## src/rtl/md_pkg.sv

```systemverilog
// Shared definitions for the metadata header format used by the metadata inserter and the
// frame parser.
//   - Header field offsets and widths within the first beat of a frame.
//   - Parser state encoding.
//   - keep_from_len(): the byte-enable pattern for the last payload beat of a frame.
package md_pkg;

  localparam int unsigned MD_LEN_LSB = 0;
  localparam int unsigned MD_LEN_W   = 16;
  localparam int unsigned MD_SEQ_LSB = 16;
  localparam int unsigned MD_SEQ_W   = 16;
  localparam int unsigned MD_TAG_LSB = 32;
  localparam int unsigned MD_TAG_W   = 32;

  // Widest beat supported by keep_from_len (DW = 512).
  localparam int unsigned MAX_BPB = 64;

  typedef enum logic [1:0] {
    StHdr  = 2'd0,
    StPay  = 2'd1,
    StDrop = 2'd2,
    StPass = 2'd3
  } md_state_t;

  // Last-beat byte enables for a payload of len bytes on a bpb-byte bus: the low
  // (len mod bpb) bytes, or the whole beat when the length is a multiple of the beat size.
  // Bits at and above bpb are always 0.
  function automatic logic [MAX_BPB-1:0] keep_from_len(input logic [15:0] len,
                                                       input int unsigned bpb);
    logic [MAX_BPB-1:0] keep;
    int unsigned        rem;
    rem  = 32'(len) % bpb;
    keep = '0;
    for (int unsigned i = 0; i < MAX_BPB; i++) begin
      keep[i] = (i < bpb) && ((rem == 0) || (i < rem));
    end
    return keep;
  endfunction

endpackage

```

## src/rtl/axis_reg_slice.sv

```systemverilog
// Single-stage AXI-Stream register slice.
// Ports:
//   clk, reset                  clock, synchronous active-high reset
//   i_s_tdata/tkeep/tlast       upstream beat
//   i_s_tvalid / o_s_tready     upstream handshake; ready whenever the stage is empty or draining
//   o_m_tdata/tkeep/tlast       registered beat
//   o_m_tvalid / i_m_tready     downstream handshake; valid holds with stable data until ready
module axis_reg_slice #(
  parameter int unsigned DW = 128,
  parameter int unsigned KW = DW / 8
) (
  input  logic          clk,
  input  logic          reset,
  input  logic [DW-1:0] i_s_tdata,
  input  logic [KW-1:0] i_s_tkeep,
  input  logic          i_s_tlast,
  input  logic          i_s_tvalid,
  output logic          o_s_tready,
  output logic [DW-1:0] o_m_tdata,
  output logic [KW-1:0] o_m_tkeep,
  output logic          o_m_tlast,
  output logic          o_m_tvalid,
  input  logic          i_m_tready
);

  logic [DW-1:0] r_tdata;
  logic [KW-1:0] r_tkeep;
  logic          r_tlast;
  logic          r_tvalid;
  logic          w_ready;

  assign w_ready = !r_tvalid || i_m_tready;

  always_ff @(posedge clk) begin
    if (reset) begin
      r_tdata  <= '0;
      r_tkeep  <= '0;
      r_tlast  <= 1'b0;
      r_tvalid <= 1'b0;
    end else if (w_ready) begin
      r_tvalid <= i_s_tvalid;
      if (i_s_tvalid) begin
        r_tdata <= i_s_tdata;
        r_tkeep <= i_s_tkeep;
        r_tlast <= i_s_tlast;
      end
    end
  end

  assign o_s_tready = w_ready;
  assign o_m_tdata  = r_tdata;
  assign o_m_tkeep  = r_tkeep;
  assign o_m_tlast  = r_tlast;
  assign o_m_tvalid = r_tvalid;

endmodule

```

## src/rtl/md_frame_parser.sv

```systemverilog
// Metadata frame parser. The first beat of each frame carries a header {tag, seq, len}; the
// header is published on the md_* sideband, the payload is forwarded with tkeep regenerated
// from len and tlast checked against len. With md_enable low at frame start the frame passes
// through untouched.
// Ports:
//   clk, reset                 clock, synchronous active-high reset
//   md_enable                  sampled at frame start: 1 = parse header, 0 = pass-through
//   axis_in_*                  input stream (tkeep used only in pass-through)
//   axis_out_*                 payload stream, one register stage after the input
//   md_len/md_seq/md_tag       last accepted header fields
//   md_valid                   one-cycle pulse per accepted header
//   err_short / err_long       one-cycle pulses for early / missing input tlast
//   frame_cnt / err_cnt        wrapping counters of headers and error pulses
module md_frame_parser
  import md_pkg::*;
#(
  parameter int unsigned DW    = 128,
  parameter int unsigned CNT_W = 32
) (
  input  logic              clk,
  input  logic              reset,
  input  logic              md_enable,
  input  logic [DW-1:0]     axis_in_tdata,
  input  logic [DW/8-1:0]   axis_in_tkeep,
  input  logic              axis_in_tlast,
  input  logic              axis_in_tvalid,
  output logic              axis_in_tready,
  output logic [DW-1:0]     axis_out_tdata,
  output logic [DW/8-1:0]   axis_out_tkeep,
  output logic              axis_out_tlast,
  output logic              axis_out_tvalid,
  input  logic              axis_out_tready,
  output logic [15:0]       md_len,
  output logic [15:0]       md_seq,
  output logic [31:0]       md_tag,
  output logic              md_valid,
  output logic              err_short,
  output logic              err_long,
  output logic [CNT_W-1:0]  frame_cnt,
  output logic [CNT_W-1:0]  err_cnt
);

  localparam int unsigned BPB = DW / 8;

  md_state_t        r_state;
  logic [15:0]      r_cnt;
  logic [15:0]      r_exp_m1;
  logic [BPB-1:0]   r_last_keep;
  logic [15:0]      r_md_len;
  logic [15:0]      r_md_seq;
  logic [31:0]      r_md_tag;
  logic             r_md_valid;
  logic             r_err_short;
  logic             r_err_long;
  logic [CNT_W-1:0] r_frame_cnt;
  logic [CNT_W-1:0] r_err_cnt;

  logic               w_slice_ready;
  logic               w_in_tready;
  logic               w_fire;
  logic               w_is_last;
  logic [15:0]        w_hdr_len;
  logic [15:0]        w_hdr_seq;
  logic [31:0]        w_hdr_tag;
  logic [16:0]        w_exp;
  logic [15:0]        w_exp_m1;
  logic [MAX_BPB-1:0] w_keep_full;
  logic [BPB-1:0]     w_hdr_keep;
  logic               w_unused_keep;
  logic               w_s_tvalid;
  logic [BPB-1:0]     w_s_tkeep;
  logic               w_s_tlast;

  assign w_hdr_len = axis_in_tdata[MD_LEN_LSB +: MD_LEN_W];
  assign w_hdr_seq = axis_in_tdata[MD_SEQ_LSB +: MD_SEQ_W];
  assign w_hdr_tag = axis_in_tdata[MD_TAG_LSB +: MD_TAG_W];

  // Payload beats expected for this header: ceil(len / BPB).
  assign w_exp    = (17'(w_hdr_len) + 17'(BPB - 1)) / 17'(BPB);
  assign w_exp_m1 = 16'(w_exp - 17'd1);

  assign w_keep_full   = keep_from_len(w_hdr_len, BPB);
  assign w_hdr_keep    = w_keep_full[BPB-1:0];
  // Bits above BPB are always zero; folded here only so they are consumed.
  assign w_unused_keep = ^w_keep_full;

  // DROP swallows beats regardless of the output side.
  assign w_in_tready = (r_state == StDrop) ? 1'b1 : w_slice_ready;
  assign w_fire      = axis_in_tvalid && w_in_tready;
  assign w_is_last   = (r_cnt == r_exp_m1);

  // Beat presented to the output register. Only non-DROP states forward, and in those states
  // w_fire already implies the slice is ready.
  always_comb begin
    w_s_tvalid = 1'b0;
    w_s_tkeep  = '0;
    w_s_tlast  = 1'b0;
    unique case (r_state)
      StHdr: begin
        if (!md_enable) begin
          w_s_tvalid = w_fire;
          w_s_tkeep  = axis_in_tkeep;
          w_s_tlast  = axis_in_tlast;
        end
      end
      StPay: begin
        w_s_tvalid = w_fire;
        w_s_tkeep  = w_is_last ? r_last_keep : '1;
        w_s_tlast  = w_is_last || axis_in_tlast;
      end
      StPass: begin
        w_s_tvalid = w_fire;
        w_s_tkeep  = axis_in_tkeep;
        w_s_tlast  = axis_in_tlast;
      end
      default: begin
      end
    endcase
  end

  always_ff @(posedge clk) begin
    if (reset) begin
      r_state     <= StHdr;
      r_cnt       <= '0;
      r_exp_m1    <= '0;
      r_last_keep <= '0;
      r_md_len    <= '0;
      r_md_seq    <= '0;
      r_md_tag    <= '0;
      r_md_valid  <= 1'b0;
      r_err_short <= 1'b0;
      r_err_long  <= 1'b0;
      r_frame_cnt <= '0;
      r_err_cnt   <= '0;
    end else begin
      r_md_valid  <= 1'b0;
      r_err_short <= 1'b0;
      r_err_long  <= 1'b0;
      if (w_fire) begin
        unique case (r_state)
          StHdr: begin
            if (!md_enable) begin
              // A single-beat pass-through frame leaves us waiting for the next header.
              if (!axis_in_tlast) r_state <= StPass;
            end else begin
              r_md_len    <= w_hdr_len;
              r_md_seq    <= w_hdr_seq;
              r_md_tag    <= w_hdr_tag;
              r_md_valid  <= 1'b1;
              r_frame_cnt <= r_frame_cnt + 1'b1;
              r_cnt       <= '0;
              r_exp_m1    <= w_exp_m1;
              r_last_keep <= w_hdr_keep;
              if (axis_in_tlast) begin
                if (w_hdr_len != 16'd0) begin
                  r_err_short <= 1'b1;
                  r_err_cnt   <= r_err_cnt + 1'b1;
                end
              end else if (w_hdr_len == 16'd0) begin
                r_err_long <= 1'b1;
                r_err_cnt  <= r_err_cnt + 1'b1;
                r_state    <= StDrop;
              end else begin
                r_state <= StPay;
              end
            end
          end
          StPay: begin
            r_cnt <= r_cnt + 16'd1;
            if (axis_in_tlast) begin
              r_state <= StHdr;
              if (!w_is_last) begin
                r_err_short <= 1'b1;
                r_err_cnt   <= r_err_cnt + 1'b1;
              end
            end else if (w_is_last) begin
              r_err_long <= 1'b1;
              r_err_cnt  <= r_err_cnt + 1'b1;
              r_state    <= StDrop;
            end
          end
          StDrop: begin
            if (axis_in_tlast) r_state <= StHdr;
          end
          StPass: begin
            if (axis_in_tlast) r_state <= StHdr;
          end
          default: r_state <= StHdr;
        endcase
      end
    end
  end

  axis_reg_slice #(
    .DW (DW),
    .KW (BPB)
  ) u_out_slice (
    .clk        (clk),
    .reset      (reset),
    .i_s_tdata  (axis_in_tdata),
    .i_s_tkeep  (w_s_tkeep),
    .i_s_tlast  (w_s_tlast),
    .i_s_tvalid (w_s_tvalid),
    .o_s_tready (w_slice_ready),
    .o_m_tdata  (axis_out_tdata),
    .o_m_tkeep  (axis_out_tkeep),
    .o_m_tlast  (axis_out_tlast),
    .o_m_tvalid (axis_out_tvalid),
    .i_m_tready (axis_out_tready)
  );

  assign axis_in_tready = w_in_tready;
  assign md_len         = r_md_len;
  assign md_seq         = r_md_seq;
  assign md_tag         = r_md_tag;
  assign md_valid       = r_md_valid;
  assign err_short      = r_err_short;
  assign err_long       = r_err_long;
  assign frame_cnt      = r_frame_cnt;
  assign err_cnt        = r_err_cnt;

endmodule
```

## config.mk

```make
export PLATFORM = asap7
export DESIGN_NAME = md_frame_parser
export DESIGN_NICKNAME = d
export VERILOG_FILES = /design/src/rtl/md_pkg.sv /design/src/rtl/axis_reg_slice.sv /design/src/rtl/md_frame_parser.sv
export SDC_FILE = /design/constraint.sdc
export NUM_CORES = 1
export LEC_CHECK = 0
export ABC_CLOCK_PERIOD_IN_PS = 700
export BUFFER_PORTS_ARGS = -buffer_cell BUFx3_ASAP7_75t_R
export CORE_UTILIZATION = 53
export CORNER = TC
export DETAILED_ROUTE_END_ITERATION = 10
export PLACE_DENSITY_LB_ADDON = 0.2
export SLEW_MARGIN = 20
export SYNTH_ARGS = -nofsm -noshare
export SYNTH_HDL_FRONTEND = slang
export SYNTH_HIERARCHICAL = 1
export SYNTH_MINIMUM_KEEP_SIZE = 0
export SYNTH_SLANG_ARGS = --single-unit
```

## constraint.sdc

```tcl
# times in ps, capacitances in fF
create_clock -name clk -period 700 [get_ports clk]
set_input_delay 175 -clock clk [delete_from_list [all_inputs] [get_ports clk]]
set_output_delay 175 -clock clk [all_outputs]
set_load 1 [all_outputs]
```

# Yosys cells after proc, flatten, opt, wreduce, memory -nomap -nowiden
# Index checks and enable logic that the tools add are counted.
dict set report op_classes {
  addsub 5
  n_mul 0
  n_div 0
  magnitude_cmp 16
  n_eq_ne 11
  n_shift 0
  mux 39
  n_bitwise 2
  n_reduce_logical 34
}
# op count
set op_table {}
lappend op_table {{32-bit two-way mux} 7}
lappend op_table {{32-bit by 1-bit adder with 32-bit output (second input constant)} 2}
lappend op_table {{32-bit case mux with 2 select lines} 1}
lappend op_table {{16-bit two-way mux} 3}
lappend op_table {{16-bit case mux with 3 select lines} 1}
lappend op_table {{32-bit zero test} 1}
lappend op_table {{4-bit < comparator (first input constant)} 8}
lappend op_table {{16-bit case mux with 2 select lines} 1}
lappend op_table {{1-bit logical OR} 18}
lappend op_table {{16-bit by 4-bit adder with 17-bit output (second input constant)} 1}
lappend op_table {{16-bit by 1-bit adder with 16-bit output (second input constant)} 1}
lappend op_table {{16-bit equality test} 1}
lappend op_table {{16-bit zero test} 1}
lappend op_table {{3-bit by 4-bit < comparator with 1-bit output (first input constant)} 4}
lappend op_table {{16-bit nonzero test} 1}
lappend op_table {{1-bit two-way mux} 14}
lappend op_table {{2-bit two-way mux} 7}
lappend op_table {{13-bit by 1-bit subtractor with 14-bit output (second input constant)} 1}
lappend op_table {{3-bit inequality test (second input constant)} 4}
lappend op_table {{1-bit by 4-bit < comparator with 1-bit output (first input constant)} 2}
lappend op_table {{2-bit by 4-bit < comparator with 1-bit output (first input constant)} 2}
lappend op_table {{7-bit AND reduction} 1}
lappend op_table {{1-bit case mux with 2 select lines} 3}
lappend op_table {{2-bit case mux with 3 select lines} 1}
lappend op_table {{15 further kinds} 21}
dict set report totals {
  register_bits 327
  latchBits 0
  ramBits 0
  rom_bits 0
  inputBits 150
  word_cells 123
  mem_count 0
}

# Logic depth before layout (Yosys ltp)
# Gate-level depths: netlist of the first run.
dict set report depth {
  ltp_word 7
  depth_mapped 10
  mapped_depth_nobuf 8
}

# Modules after synthesis
# Netlist of the first run, hierarchy kept.
# module n_inst cells_per_inst area_per_inst_um2
set modules_own_cells {}
lappend modules_own_cells {md_frame_parser 1 1031 130.520}
lappend modules_own_cells {axis_reg_slice 1 636 84.214}

# Worst setup path after synthesis of the first run
# OpenSTA, ideal clock, no wires.
dict set report synth_path {
  kind {in2reg}
  start {input port axis_out_tready}
  end {register r_frame_cnt[30] (netlist: frame_cnt[30])}
  setup_time_ps 17.2
  t_arrival_ps 512.7
  required_ps 682.8
  slack_ps 170.1
  stages 10
  path_cell_list {OR2x2 -> BUFx2 -> AND5x2 -> NAND2x1 -> OR5x1 -> OR4x1 -> BUFx2 -> OR4x1 -> XNOR2x2 -> AND2x2}
}
dict set report synth_via {
  elab_chain_len 4
}
# element line_no
set synth_lines {}
lappend synth_lines {{start: declaration} md_frame_parser.sv:32} ;# input logic axis_out_tready,
lappend synth_lines {{1-bit logical OR} axis_reg_slice.sv:32} ;# assign w_ready = !r_tvalid || i_m_tready;
lappend synth_lines {{named net w_slice_ready} md_frame_parser.sv:58} ;# logic w_slice_ready;
lappend synth_lines {{1-bit two-way mux} md_frame_parser.sv:88} ;# assign w_in_tready = (r_state == StDrop) ? 1'b1 : w_slice_ready;
lappend synth_lines {{1-bit logical AND} md_frame_parser.sv:89} ;# assign w_fire = axis_in_tvalid && w_in_tready;
lappend synth_lines {{3-bit AND reduction (no line)} --}
lappend synth_lines {{end signal: assignment} md_frame_parser.sv:150} ;# r_frame_cnt <= r_frame_cnt + 1'b1;
lappend synth_lines {{end: declaration} md_frame_parser.sv:55} ;# logic [CNT_W-1:0] r_frame_cnt;
# The timed path passes the listed nets, and every way through them passes these cells.
# A chain may end at the register's enable or synchronous reset.

# Worst setup path in the final report of the first run
dict set report layout_path {
  start {input port axis_in_tdata[3]}
  end {register r_err_cnt[24] (netlist: err_cnt[24])}
}
dict set report layout_via {
  elab_chain_len 3
  word_cells_on_any_way 5
  cone_classes {eq/ne: 2; reduce/logical: 3}
}
# element line_no
set layout_lines {}
lappend layout_lines {{start: declaration} md_frame_parser.sv:23} ;# input logic [DW-1:0] axis_in_tdata,
lappend layout_lines {{16-bit nonzero test or 16-bit zero test (tied branches)} {md_frame_parser.sv:155, md_frame_parser.sv:159}}
lappend layout_lines {{3-bit inequality test (no line)} --}
lappend layout_lines {{7-bit AND reduction (no line) (*)} --}
lappend layout_lines {{end signal: assignment} md_frame_parser.sv:157} ;# r_err_cnt <= r_err_cnt + 1'b1;
lappend layout_lines {{end signal: assignment} md_frame_parser.sv:161} ;# r_err_cnt <= r_err_cnt + 1'b1;
lappend layout_lines {{end signal: assignment} md_frame_parser.sv:174} ;# r_err_cnt <= r_err_cnt + 1'b1;
lappend layout_lines {{end: declaration} md_frame_parser.sv:56} ;# logic [CNT_W-1:0] r_err_cnt;
# Mark *: on every way between the ends. The rest lies on a longest branch, timed or not.

==> impl_metrics.yaml, run 1 <==
sta:
  post-route-period-util_pct: 71.5
  relSlewSlack_pct: -21.5
  fin_tns_setup_ps: 0
  fmax_mhz: 2000
  rsz0062_at_grt: "no"
  layout_min_cycle_time_ps: 500
  skew_ps: 7.78
  setup_violations: 0
  finalHoldViolations: 0
  worst_pin_slew_ps: 389
  fin_hold_ws_ps: 54.9
  timing.final.ws_setup_ps: 200
  maxSlewViolCount: 95
die:
  die_w_um: 22.1
  ios: 428
  core-area_um2: 401
  dieArea_um2: 490
  rows: 74
  die-height_um: 22.1
  start_util_pct: 53.5
worst_setup_path:
  r2r_cells: 6
  path_max_fanout: 16
  end_kind: "flop"
  reg2reg_slack_ps: 206
  r2r_start: "r_state[0]"
  crit_required_ps: 783
  start_kind: "primary input"
  cp.arrival_ps: 584
  r2r-end: "u_out_slice/o_m_tdata[8]"
  critPathKind: "primary input to flop"
synth:
  avgSynthCellArea_um2: 0.129
  ys.flop_type: "DFFHQNx1"
  yosysTopAreaCell: "DFFHQNx1"
  ys_seq_area_share_pct: 44.0
  synth_warnings: 33
  async_reset_ff_share_pct: 0
  ys_ff_latch: 324
  ys_top_cells_by_area: "DFFHQNx1 44%, OA211x2 12%, NAND2x1 7.5%"
  yosysUniqueCellTypes: 37
  syn-num-nets: 1817
  syn_area_um2: 215
  netlist_instances: 1667
  synth_top_area_share_pct: 44.0
clock_network:
  htreeDepth: 2
  cts.sinks: 324
  holdBufCountCts: 0
  cts-root-buf: "BUFx4"
  cts_buffers: 40
  tritoncts: "built"
  cts_resized: 0
  cts_setup_buffers: 0
  cts_buffer_depth: 3
  path_clk_slew_ps: 15
  clk-insertion-delay-late_ps: 101
power_and_ir_drop:
  pwr-share-comb_pct: 20.4
  irDropWorstVdd_v: 0.00184
  leakagePower_nw: 252
  switchingPower_mw: 0.349
  swShare_pct: 25.6
  power.share.clock_pct: 32.9
  power.density_nw_per_um2: 5270
  p_seq_share_pct: 46.7
  p_int_mw: 1.01
drt:
  vias: 15950
  wirelength_mm: 5.01
  routedWlPerCell_um: 2.26
  vias_per_cell: 7.19
  m2_length_mm: 1.87
  wl_m4_um: 544
  firstDrtPassIters: 5
  postRouteAntennaNets: 0
  drc_errors: 0
  drtIter0Drc: 444
  wl_m3_mm: 2.27
place:
  dp_cells: 2146
  portBuffers: 427
  hpwl_mm: 3.59
  pre_cts_slack_ps: 97.6
  place_congestion: 0.575
global_route:
  first_global_vias: 14688
  grt_max_degree: 134
  grt_pass1_wl_mm: 7.61
  grt-ovfl-total: 0
  track_usage_pct: 11.9
hold_path:
  hp-start: "r_exp_m1[3]"
  hold_depth: 1
  holdCritPathClass: "flop to flop"
  hold_end: "r_exp_m1[3]"
cells_and_area:
  area_delta_synth_final_pct: 20.2
  fin_cells: 2219
  fin_util_pct: 64.3
  drive_gt1_share_pct: 44.6
  antenna_cells: 0
  final_nets: 2191
outcome:
  failed_checks: "slew limit"
  status: "complete, but fails checks"
flow_run:
  drv_cap: 0
[cell usage after synthesis, types with 15 or more instances]
master and instances:
NAND2x1 183, OR5x1 15, OA211x2 215, BUFx2 94, AND2x2 32, DFFHQNx1 324
XOR2x2 18, XNOR2x2 30, OR4x1 34, NOR2x1 30, OAI21x1 26, AO21x1 31
AND3x1 50, OR3x1 70, OR2x2 93, AO32x1 19, INVx1 311
[layout by cell type, fill, tap and decap left out, drive strengths merged, types with 13 or more instances in the layout]
cell / synthesis / layout
AND2: 32 / 32
OR3: 70 / 70
XOR2: 18 / 18
NOR2: 30 / 30
OR5: 15 / 15
XNOR2: 31 / 31
OAI21: 26 / 26
BUF: 108 / 508
OR2: 93 / 93
AO32: 19 / 19
OA211: 215 / 215
AND3: 50 / 50
AO21: 31 / 31
NAND2: 183 / 183
AOI21: 13 / 13
OR4: 34 / 34
DFFHQN: 324 / 324
INV: 312 / 316
[critical path: stages]
cell,delay (ps)
BUFx3,22
OR4x1,73
OR4x1,66
OA211x2,42
AO21x1,26
OR5x1,102
OR4x1,56
NAND2x1,12
[metrics by stage]
| step | power (mW) | area [µm²] |
|---|---|---|
| finish | 1.36 | 258 |
| global placement | 0.925 | 248 |
| detailed placement | 0.926 | 248 |
| global route | 1.40 | 258 |
| CTS | 1.36 | 258 |
| floorplan | 0.841 | 215 |
[worst max path at each step]
| stage | depth (start not counted) | endpoint | startpoint | slack, ps |
|---|---|---|---|---|
| after global placement | 8 | err_cnt[21] | axis_in_tdata[3] | 102 |
| after global routing | 5 | r_last_keep[6] | r_state[0] | 187 |
| after floorplan | 10 | frame_cnt[30] | axis_out_tready | 170 |
| after CTS | 8 | err_cnt[21] | axis_in_tdata[3] | 206 |
| final | 8 | err_cnt[24] | axis_in_tdata[3] | 200 |
| after detailed placement | 8 | err_cnt[21] | axis_in_tdata[3] | 98 |
[registers in the layout, summed over array words and instances, names as in the netlist]
register and cells:
r_exp_m1 13, r_cnt 16, u_out_slice/o_m_tlast 1, md_seq 16, u_out_slice/o_m_tvalid 1, r_last_keep 16
err_long 1, md_tag 32, err_short 1, md_valid 1, frame_cnt 32, md_len 16
err_cnt 32, r_state 2, u_out_slice/o_m_tdata 128, u_out_slice/o_m_tkeep 16
[power by group through the flow]
stage,clock network [mW],logic [mW],registers [mW]
after floorplan,0,0.191,0.650
after global placement,0,0.272,0.653
after detailed placement,0,0.273,0.653
after CTS,0.452,0.275,0.636
after global routing,0.470,0.289,0.637
final,0.448,0.278,0.636
[routing by layer]
layer  global-route usage, %  vias up  share of wire [%]
M1                         -     6272                  -
M2                      27.2     8297                 37
M3                      22.5     1059                 45
M4                      4.44      322                 11
M5                      4.47        0                6.6
M6                         0        0                  0
M7                         0        -                  0
[kinds of logic (layout without fill, tap and decap cells)]
kind of cell / Yosys count / in the layout / synth area share, %
flops: 324 / 324 / 44.0
simple gates: 530 / 530 / 22.4
compound gates: 344 / 344 / 19.0
buf+inv: 420 / 824 / 10.9
xor+xnor: 49 / 49 / 3.67
[layout make-up]
cell class	count	area (µm²)
clock buffers	68	9.52
clock inverters	4	0.335
fillers	2099	143
inverters	312	13.7
multi-input cells	923	96.8
flip-flops and latches	324	94.5
well taps	148	4.32
repair buffers	440	39.0
Power figures use the tool's default switching activity.
==> run 2: changes to the inputs <==
Settings changed: ABC_AREA set to 1, ABC_CLOCK_PERIOD_IN_PS 700 to 484.
Clock period 700 ps to 484 ps, I/O delays scaled along.
==> impl_metrics.yaml, run 2 <==
cells_and_area:
  antenna_cells: 0
  mostFrequentLayoutCell: "BUFx3"
  final_nets: 2451
  fillers: 2355
  largest_register_ffs: 128
  area_delta_synth_final_pct: 17.8
  final_cell_mix: "441 x BUFx3, 350 x INVx1, 324 x DFFHQNx1, 219 x NOR2x1, 202 x OAI21x1"
  drive_gt1_share_pct: 34.5
worst_setup_path:
  cp.arrival_ps: 501
  path_depth: 8
  cp_slowest_stage_delay_ps: 72
  r2r_cells: 8
  path_cells: "INVx3, NOR2x1, INVx1, OAI21x1, BUFx3, INVx1, NAND3x1, AOI21x1"
  critPathKind: "flop to flop"
  crit_family: "buffers and inverters"
  crit_required_ps: 567
  worst_path_most_repeated_cell: "INVx1"
  start_kind: "flop"
  cp_slowest_cell: "DFFHQNx1"
  path_max_fanout: 34
  end_kind: "flop"
  critPathBufInv: 4
power_and_ir_drop:
  power.density_nw_per_um2: 6980
  leakagePower_nw: 265
  irDropWorstVdd_v: 0.00516
global_route:
  grt_max_degree: 65
  first_global_vias: 15781
  grt-ovfl-total: 0
  track_usage_pct: 11.4
  grt_pass1_wl_mm: 8.18
synth:
  synth.most_common_cell: "INVx1"
  ys_seq_area_share_pct: 39.0
  async_reset_ff_share_pct: 0
  synth_top_area_share_pct: 39.0
  yosysTopAreaCell: "DFFHQNx1"
  synth_warnings: 33
  ys_ff_latch: 324
  yosysUniqueCellTypes: 44
  syn_area_um2: 242
  netlist_instances: 1920
  ys_top_cells_by_area: "DFFHQNx1 39%, OAI21x1 9.7%, NOR2x1 7.9%"
  netlist_top_cells_count: "350 x INVx1, 324 x DFFHQNx1, 219 x NOR2x1"
  avgSynthCellArea_um2: 0.126
  syn-num-nets: 2070
  ys.flop_type: "DFFHQNx1"
sta:
  layout_min_cycle_time_ps: 419
  timing.final.ws_setup_ps: 65.4
  worst_pin_slew_ps: 248
  relSlewSlack_pct: 22.6
  setup_violations: 0
  fin_tns_setup_ps: 0
  rsz0062_at_grt: "no"
  finalHoldViolations: 0
  post-route-period-util_pct: 86.5
  fmax_mhz: 2390
  maxSlewViolCount: 0
  skew_ps: 8.30
drt:
  firstDrtPassIters: 4
  vias_per_cell: 6.77
  wirelength_mm: 5.28
  postRouteAntennaNets: 0
  routedWlPerCell_um: 2.14
  drc_errors: 0
  vias: 16713
  drtIter0Drc: 325
clock_network:
  cts_buffers: 19
  tritoncts: "built"
  cts_buffer_depth: 3
  cts.sinks: 324
  htreeDepth: 1
  cts_resized: 0
  cts-root-buf: "BUFx8"
  holdBufCountCts: 0
  clk-insertion-delay-late_ps: 89
  cts_setup_buffers: 0
  path_clk_slew_ps: 22
die:
  rows: 78
  start_util_pct: 53.9
  die-height_um: 23.4
  die_w_um: 23.4
  core-area_um2: 449
  ios: 428
  dieArea_um2: 546
flow_run:
  drv_cap: 0
hold_path:
  hold_depth: 2
  holdCritPathClass: "primary input to flop"
place:
  pre_cts_slack_ps: 59.4
  hpwl_mm: 4.06
  place_congestion: 0.573
  portBuffers: 427
outcome:
  status: "completed"
## run 2: worst paths after layout
path / start / to / slack (ps)
worst min register to register: r_exp_m1[7] / r_exp_m1[7] / 56
worst max-delay path: r_state[1] / r_state[1] / 65
worst max register to register: r_state[1] / r_state[1] / 65
worst min-delay path: axis_in_tdata[26] / md_seq[10] / 49
## run 2: worst reg2reg max path, stage delays in order (launching register included)
cell and delay [ps]:
DFFHQNx1 72, INVx3 22, NOR2x1 59, INVx1 64, OAI21x1 39, BUFx3 70
INVx1 49, NAND3x1 26, AOI21x1 12
## run 2: cell type report
cell class,count,area [µm²],area share [%]
multi-input combinational,1143,121,42.6
sequential,324,94.5,33.2
timing repair buffer,454,40.6,14.2
inverter,359,15.9,5.59
clock buffer,30,7.84,2.75
tap,156,4.55,1.60
clock inverter,3,0.248,0.0870
## run 2: through the flow
| step | util, % | hold slack, ps | instances | cell area [µm²] | power, mW |
|---|---|---|---|---|---|
| floorplan | - | 53.3 | 1920 | 242 | 1.27 |
| global placement | 61.6 | 55.0 | 2436 | 277 | 1.39 |
| detailed placement | 61.6 | 54.6 | 2436 | 277 | 1.39 |
| CTS | 63.4 | 47.0 | 2469 | 285 | 2.00 |
| global route | 63.4 | 45.8 | 2469 | 285 | 2.04 |
| finish | 63.4 | 49.0 | 2469 | 285 | 1.99 |
## run 2: logic make-up (layout without fill, tap and decap cells)
| family | count (synthesis) | after routing | share of synthesized area, % |
|---|---|---|---|
| flip-flops | 324 | 324 | 39.0 |
| buffers and inverters | 453 | 846 | 10.8 |
| AO/OA/AOI/OAI | 430 | 430 | 20.8 |
| XOR/XNOR | 58 | 58 | 3.86 |
| AND/OR/NAND/NOR | 655 | 655 | 25.4 |
## run 2: per-layer routing
| metal | global-route usage [%] | share of wire [%] | wire length [µm] | up-vias |
|---|---|---|---|---|
| M6 | 0 | 0 | 0 | 0 |
| M7 | 0 | 0 | 0 | - |
| M1 | - | - | - | 6748 |
| M3 | 21.3 | 44 | 2340 | 914 |
| M4 | 3.92 | 10 | 544 | 254 |
| M5 | 3.80 | 5.2 | 274 | 2 |
| M2 | 27.2 | 40 | 2120 | 8795 |
## run 2: power by group
part	total [mW]	internal, mW	switching [mW]
Sequential	0.907	0.879	0.0277
Combinational	0.458	0.223	0.234
Clock	0.623	0.342	0.281
